File: config.mk
export PLATFORM = asap7
export DESIGN_NAME = imem_loader
export DESIGN_NICKNAME = d
export VERILOG_FILES = /design/src/rtl/imem_loader.sv
export SDC_FILE = /design/constraint.sdc
export NUM_CORES = 1
export LEC_CHECK = 0
export BUFFER_PORTS_ARGS = -buffer_cell BUFx4_ASAP7_75t_R
export CAP_MARGIN = 20
export CELL_PAD_IN_SITES_DETAIL_PLACEMENT = 1
export CELL_PAD_IN_SITES_GLOBAL_PLACEMENT = 2
export CORE_MARGIN = 0.5
export CORE_UTILIZATION = 36
export CORNER = BC
export DETAILED_ROUTE_END_ITERATION = 16
export PLACE_DENSITY = 0.84
export SLEW_MARGIN = 5
export SYNTH_ARGS = -nofsm -noshare
export SYNTH_HDL_FRONTEND = slang
export SYNTH_SLANG_ARGS = --single-unit
File: constraint.sdc
# times in ps, capacitances in fF
create_clock -name clk_i -period 290 [get_ports clk_i]
set_input_delay 0 -clock clk_i [delete_from_list [all_inputs] [get_ports clk_i]]
set_output_delay 0 -clock clk_i [all_outputs]
set_load 1 [all_outputs]
File: src/rtl/imem_loader.sv
// Boot loader: streams a length-prefixed little-endian word image into instruction memory.
// Optional trailing XOR checksum byte enabled by defining IMEM_LOADER_CHECKSUM_EN.
module imem_loader #(
  parameter int unsigned DATAWIDTH = 32,
  parameter int unsigned NUMWORDS  = 4096,
  parameter int unsigned BASE_ADDR = 0
) (
  input  logic                 clk_i,
  input  logic                 rst_i,
  input  logic                 start_i,
  input  logic                 byte_valid_i,
  input  logic [7:0]           byte_data_i,
  output logic                 byte_ready_o,
  output logic                 we_o,
  output logic [31:0]          waddr_o,
  output logic [DATAWIDTH-1:0] wdata_o,
  output logic                 cpu_rst_o,
  output logic                 done_o,
  output logic                 error_o
);

  typedef enum logic [2:0] {
    S_IDLE,
    S_LEN,
    S_DATA,
`ifdef IMEM_LOADER_CHECKSUM_EN
    S_CSUM,
`endif
    S_DONE,
    S_ERROR
  } state_t;

  // State reached once the image body is complete, and whether it still takes bytes.
`ifdef IMEM_LOADER_CHECKSUM_EN
  localparam state_t FINAL_STATE = S_CSUM;
  localparam logic   FINAL_READY = 1'b1;
`else
  localparam state_t FINAL_STATE = S_DONE;
  localparam logic   FINAL_READY = 1'b0;
`endif

  state_t      state;
  logic [1:0]  byte_idx;
  logic [23:0] byte_buf;
  logic [31:0] word_cnt;
  logic [31:0] word_idx;
`ifdef IMEM_LOADER_CHECKSUM_EN
  logic [7:0]  csum;
`endif

  logic        byte_fire;
  logic [31:0] full_word;
  logic        last_word;

  assign byte_fire = byte_valid_i && byte_ready_o;
  assign full_word = {byte_data_i, byte_buf};
  assign last_word = (word_idx + 32'd1) == word_cnt;

  always_ff @(posedge clk_i) begin
    if (rst_i) begin
      state        <= S_IDLE;
      byte_ready_o <= 1'b0;
      we_o         <= 1'b0;
      waddr_o      <= '0;
      wdata_o      <= '0;
      cpu_rst_o    <= 1'b1;
      done_o       <= 1'b0;
      error_o      <= 1'b0;
      byte_idx     <= '0;
      byte_buf     <= '0;
      word_cnt     <= '0;
      word_idx     <= '0;
`ifdef IMEM_LOADER_CHECKSUM_EN
      csum         <= '0;
`endif
    end else begin
      we_o <= 1'b0;
      if (byte_fire) begin
        byte_idx <= byte_idx + 2'd1;
        byte_buf <= {byte_data_i, byte_buf[23:8]};
      end

      case (state)
        S_IDLE, S_DONE, S_ERROR: begin
          // Release the core only one cycle after the last write strobe.
          if (state == S_DONE) begin
            done_o    <= 1'b1;
            cpu_rst_o <= 1'b0;
          end
          if (start_i) begin
            state        <= S_LEN;
            done_o       <= 1'b0;
            error_o      <= 1'b0;
            cpu_rst_o    <= 1'b1;
            byte_ready_o <= 1'b1;
            byte_idx     <= '0;
            word_idx     <= '0;
`ifdef IMEM_LOADER_CHECKSUM_EN
            csum         <= '0;
`endif
          end
        end

        S_LEN: begin
          if (byte_fire && byte_idx == 2'd3) begin
            word_cnt <= full_word;
            if (full_word > 32'(NUMWORDS)) begin
              state        <= S_ERROR;
              error_o      <= 1'b1;
              byte_ready_o <= 1'b0;
            end else if (full_word == 32'd0) begin
              state        <= FINAL_STATE;
              byte_ready_o <= FINAL_READY;
            end else begin
              state <= S_DATA;
            end
          end
        end

        S_DATA: begin
          if (byte_fire) begin
`ifdef IMEM_LOADER_CHECKSUM_EN
            csum <= csum ^ byte_data_i;
`endif
            if (byte_idx == 2'd3) begin
              wdata_o  <= DATAWIDTH'(full_word);
              waddr_o  <= 32'(BASE_ADDR) + {word_idx[29:0], 2'b00};
              we_o     <= 1'b1;
              word_idx <= word_idx + 32'd1;
              if (last_word) begin
                state        <= FINAL_STATE;
                byte_ready_o <= FINAL_READY;
              end
            end
          end
        end

`ifdef IMEM_LOADER_CHECKSUM_EN
        S_CSUM: begin
          if (byte_fire) begin
            byte_ready_o <= 1'b0;
            if (byte_data_i == csum) begin
              state <= S_DONE;
            end else begin
              state   <= S_ERROR;
              error_o <= 1'b1;
            end
          end
        end
`endif

        default: state <= S_IDLE;
      endcase
    end
  end

endmodule

==> impl_metrics.toml, run 1 <==
[place]
dp_hpwl_mm = 2.05
placed_area_um2 = 133
pre_cts_ws_ps = -6.81
place.gp.congestion = 0.627
port-buffer-count = 78

[sta]
finalCriticalPeriod_ps = 287
worst_slack_ps = 3.47
slew_viol_final = 0
clock.fmax_mhz = 3490
finalHoldViolCount = 0
fin_setup_tns_ps = 0
tightest_slew_ps = 145
rsz0062_at_grt = "yes"
setup_viol_count_final = 0
finalClockSkew_ps = 4.50
maxSlewHeadroom = 0.547
fin_crit_sh = 0.988

[detailed_routing]
drt_iter0_drc = 225
vias = 9156
wl_m4_um = 208
dr.pass1.iters = 4
wl_m3_mm = 1.41
viasPerCell = 7.37
wl_mm = 2.89
drc_errors = 0
wirelength_m2_mm = 1.23
wl_per_cell_um = 2.33
detail-route-antenna-nets = 0

[power]
report.power.total_mw = 2.11
vdd.ir_drop.worst_v = 0.00494
p_int_mw = 1.47
p_leak_nw = 107
p_per_area_mw_per_mm2 = 14700
power_frac_comb = 0.194
power.switching_mw = 0.641
clock_power_share = 0.377
switching_share = 0.304
seq_power_share = 0.430

[finish]
final_nets = 1108
layout.cells.most_common = "DFFHQNx1"
drive_gt1_frac = 0.436
num_antenna_cells = 0
final_cell_mix = "160 x DFFHQNx1, 123 x INVx1, 122 x OA211x2"
area_growth_pct = 20.1
fin_area_um2 = 143

[global_routing]
grt_usage = 0.0972
grt_pass1_vias = 8555
grt_pass1_wl_mm = 4.49
gr-usage-m2 = 0.234
grt.overflow.total = 0
m4_usage = 0.0249
groute.layer.m3.usage = 0.195
grt_start_max_net_pins = 66
busiest_layer = "M2"

[critical_path]
startpoint_type = "flop"
crit_arrival_ps = 347
crit_fanout = 8
end_kind = "flop"
required_ps = 351
worstSetupPathType = "flop to flop"

[cts]
cts.sinks = 160
cts_made_buffers = 17
clockBufferDepth = 2
cts_tree = "done"
root_buffer = "BUFx4"
insertion_delay_ps = 65
htree_num_levels = 4
cts.clk_slew.worst_paths_ps = 14

[logic_synthesis]
yosysTopAreaCellShare = 0.391
syn_area_um2 = 119
synth_cell_type_count = 37
yosys_register_bits = 160
yosys_warnings = 1
ys_seq_area_frac = 0.391
yosys.area.top_type = "DFFHQNx1"
syn_inst = 940
avgSynthCellArea_um2 = 0.127
netlist_top_cells_area = "DFFHQNx1 39%, OA211x2 12%, AO21x1 6.5%"

[die]
ioPinCount = 81
die_w_um = 19.2
rows = 67
dieArea_um2 = 369
fp.coreArea_um2 = 328
die_h_um = 19.2
start_util = 0.364

[worst_hold_path]
hold_class = "input pin to flop"

[run]
drv_cap = 0

[run_status]
outcome = "complete, no violations"
[area by class of cell]
| class | count | area [um^2] |
|---|---|---|
| multi-input combinational | 570 | 60.7 |
| clock buffer | 19 | 3.83 |
| clock inverter | 13 | 2.45 |
| sequential | 160 | 46.7 |
| timing repair buffer | 221 | 20.3 |
| tap | 134 | 3.91 |
| inverter | 124 | 5.44 |
| fill | 2079 | 185 |
| tie | 2 | 0.0875 |
[power groups by stage]
stage	Combinational, mW	Sequential (mW)	Clock [mW]
detailed placement	0.389	0.934	0
global placement	0.387	0.934	0
finish	0.408	0.906	0.795
CTS	0.405	0.907	0.803
global route	0.422	0.908	0.824
floorplan	0.324	0.926	0
[state kept, by name, summed over array words and instances, names as in the netlist]
| name | cells |
|---|---|
| byte_buf | 24 |
| done_o | 1 |
| byte_ready_o | 1 |
| wdata_o | 32 |
| byte_idx | 2 |
| state | 3 |
| cpu_rst_o | 1 |
| error_o | 1 |
| waddr_o | 30 |
| word_cnt | 32 |
| word_idx | 32 |
| we_o | 1 |
[per-layer routing]
| metal | vias to the layer above | part of all wire |
|---|---|---|
| M1 | 3553 | - |
| M2 | 5113 | 0.42 |
| M3 | 424 | 0.49 |
| M4 | 66 | 0.072 |
| M5 | 0 | 0.015 |
| M6 | 0 | 0 |
| M7 | - | 0 |
[Yosys cell counts, drive strengths merged]
| master | instances |
|---|---|
| OAI21 | 14 |
| OAI22 | 6 |
| OR2 | 14 |
| AO221 | 5 |
| INV | 124 |
| XNOR2 | 21 |
| BUF | 85 |
| AND2 | 13 |
| OA211 | 122 |
| AND4 | 9 |
| OA31 | 3 |
| AOI211 | 2 |
| AO211 | 2 |
| NOR2 | 23 |
| OR5 | 13 |
| TIELO | 1 |
| NAND2 | 69 |
| AOI21 | 18 |
| XOR2 | 16 |
| OR3 | 41 |
| AO32 | 2 |
| OA21 | 33 |
| DFFHQN | 160 |
| AO21 | 90 |
| AND3 | 21 |
| NAND3 | 1 |
| NOR3 | 5 |
| OR4 | 26 |
| AOI22 | 1 |
[timing repair]
| item | CTS | global route |
|---|---|---|
| hold buffers | 48 | 0 |
| pin swaps | 1 | 11 |
| hold endpoints to repair | 53 | 0 |
| setup endpoints to repair | 2 | 2 |
| setup buffers | 2 | 8 |
| resized for setup | 3 | 1 |
[worst max-delay path, stage by stage, from the launching register on]
cell      delay, ps
DFFHQNx1         42
OR4x2            42
OR3x1            26
BUFx6f           16
OR4x1            32
XNOR2x1          17
OR4x1            29
OR5x1            35
OA211x2          24
AO21x2           18
[kinds of logic after synthesis]
family	after synthesis	share of synthesized area
AND/OR/NAND/NOR	235	0.184
AO/OA/AOI/OAI	298	0.274
buffers and inverters	209	0.101
other	1	0.000366
XOR/XNOR	37	0.0500
flip-flops	160	0.391
[metrics by stage]
step	util	instances	hold slack (ps)
2_1_floorplan	-	941	11.1
3_3_place_gp	0.404	1153	29.9
3_5_place_dp	0.404	1153	29.9
4_1_cts	0.434	1235	3.84
5_1_grt	0.437	1243	4.62
6_report	0.437	1243	5.65
[path summary, 6_finish.rpt]
kind              slack (ps)    startpoint  depth (start not counted)     endpoint
setup reg to reg           3   word_idx[3]                          9     state[2]
setup / recovery           3   word_idx[3]                          9     state[2]
hold reg to reg           37        done_o                          1       done_o
hold / removal             6  byte_valid_i                          4  byte_buf[0]
(Power assumes the default switching activity.)
==> run 2, diff against run 1 <==
--- a/config.mk
+++ b/config.mk
@@ -7,13 +7,11 @@
 export LEC_CHECK = 0
 export BUFFER_PORTS_ARGS = -buffer_cell BUFx4_ASAP7_75t_R
 export CAP_MARGIN = 20
-export CELL_PAD_IN_SITES_DETAIL_PLACEMENT = 1
-export CELL_PAD_IN_SITES_GLOBAL_PLACEMENT = 2
 export CORE_MARGIN = 0.5
-export CORE_UTILIZATION = 36
+export CORE_UTILIZATION = 45
 export CORNER = BC
 export DETAILED_ROUTE_END_ITERATION = 16
-export PLACE_DENSITY = 0.84
+export PLACE_DENSITY = 0.72
 export SLEW_MARGIN = 5
 export SYNTH_ARGS = -nofsm -noshare
 export SYNTH_HDL_FRONTEND = slang
==> run 2 against run 1 <==
Clock power grew 5.7%. Critical path type unchanged. Clock skew grew 0.53 ps. Die area shrank 19%. Critical endpoint unchanged. Maximum frequency shrank 1.9%. The flow now finishes with violations (setup timing).
==> impl_metrics.toml, run 2 (synthesis results as in run 1) <==
[sta]
whs_ps = 0.847
maxSlewHeadroom = 0.571
worst_slack_ps = -2.10
finalHoldViolCount = 0
clock.fmax_mhz = 3420
finalCriticalPeriod_ps = 292
fin_crit_sh = 1.01
finalClockSkew_ps = 5.04
setup_viol_count_final = 1
slew_viol_final = 0
tightest_slew_ps = 137
fin_setup_tns_ps = -2.10
rsz0062_at_grt = "yes"

[critical_path]
startpoint_type = "flop"
crit_fanout = 6
end_kind = "flop"
required_ps = 349
worstSetupPathType = "flop to flop"
crit_arrival_ps = 351

[global_routing]
grt_start_max_net_pins = 85
grt.overflow.total = 0
grt_usage = 0.106
grt_pass1_vias = 8206
grt_pass1_wl_mm = 4.13

[cts]
htree_num_levels = 4
cts_tree = "done"
cts.sinks = 160
insertion_delay_ps = 65
root_buffer = "BUFx4"
cts_made_buffers = 17
cts.clk_slew.worst_paths_ps = 17
clockBufferDepth = 2

[die]
die_w_um = 17.3
rows = 60
dieArea_um2 = 299
die_h_um = 17.3
ioPinCount = 81
start_util = 0.455
fp.coreArea_um2 = 262

[detailed_routing]
drt_iter0_drc = 270
drc_errors = 0
wl_per_cell_um = 2.15
vias = 8971
dr.pass1.iters = 4
wl_mm = 2.61
viasPerCell = 7.40
detail-route-antenna-nets = 0

[place]
placed_area_um2 = 131
port-buffer-count = 78
dp_hpwl_mm = 1.83
place.gp.congestion = 0.630

[finish]
fin_area_um2 = 143
final_nets = 1092
layout.cells.most_common = "DFFHQNx1"
reg.largest.list = "wdata_o x32, word_cnt x32, word_idx x32"
final_cell_mix = "160 x DFFHQNx1, 123 x INVx1, 122 x OA211x2"
drive_gt1_frac = 0.428
area_growth_pct = 19.5
num_antenna_cells = 0
n_fill_cell = 1340

[power]
p_leak_nw = 106
p_per_area_mw_per_mm2 = 14900
vdd.ir_drop.worst_v = 0.00588

[run]
drv_cap = 0

[run_status]
violations = "setup timing"
outcome = "finished with violations"

[worst_hold_path]
hold_class = "input pin to flop"
run 2: layout make-up:
type                    instances  area, um^2  share of cell area
well taps                     120        3.50              0.0245
clock buffers                  18        3.81              0.0267
clock inverters                14        3.38              0.0237
multi-input cells             570        60.7               0.425
inverters                     124        5.44              0.0381
repair buffers                205        19.1               0.134
flip-flops and latches        160        46.7               0.327
tie cells                       2      0.0875            0.000613
run 2: worst max-delay path: stages, from the launching register on:
cell	delay, ps
DFFHQNx1	45
OR4x2	42
OR4x2	42
OA21x2	23
OA21x2	17
OR5x1	30
OR5x1	41
OA211x2	27
AO21x2	18
run 2: timing repair:
item,4_1_cts,5_1_grt
resized for setup,1,3
hold buffers,48,1
hold endpoints to repair,70,1
endpoints found under the setup margin,2,2
setup buffers,1,5
pin swaps,0,1
cloned,0,0
run 2: path summary, 6_finish.rpt:
path	to	start	slack [ps]	cells after the start
min reg2reg	done_o	done_o	36	1
max	state[2]	word_idx[6]	-2	8
max reg2reg	state[2]	word_idx[6]	-2	8
min	byte_buf[23]	byte_data_i[7]	0.8	5
run 2: layer usage:
| metal | vias up | wire, um | global-route usage |
|---|---|---|---|
| M4 | 72 | 238 | 0.0285 |
| M1 | 3521 | - | - |
| M6 | 0 | 0 | 0 |
| M5 | 0 | 53 | 0.0213 |
| M3 | 505 | 1270 | 0.210 |
| M2 | 4873 | 1050 | 0.260 |
| M7 | - | 0 | 0 |
run 2: metrics by stage:
step                utilization  power [mW]  cells  setup WS (ps)
floorplan                     -        1.25    941          -4.17
global placement          0.500        1.30   1126         -0.540
detailed placement        0.500        1.30   1126          -2.60
CTS                       0.541        2.13   1207         0.0228
global route              0.544        2.17   1213          -5.06
finish                    0.544        2.13   1213          -2.10
run 2: where the power goes:
part | switching [mW] | internal (mW) | leakage (nW)
combinational | 0.222 | 0.161 | 74.0
clock | 0.417 | 0.422 | 5.23
sequential | 0.0256 | 0.880 | 26.3
total | 0.665 | 1.46 | 106
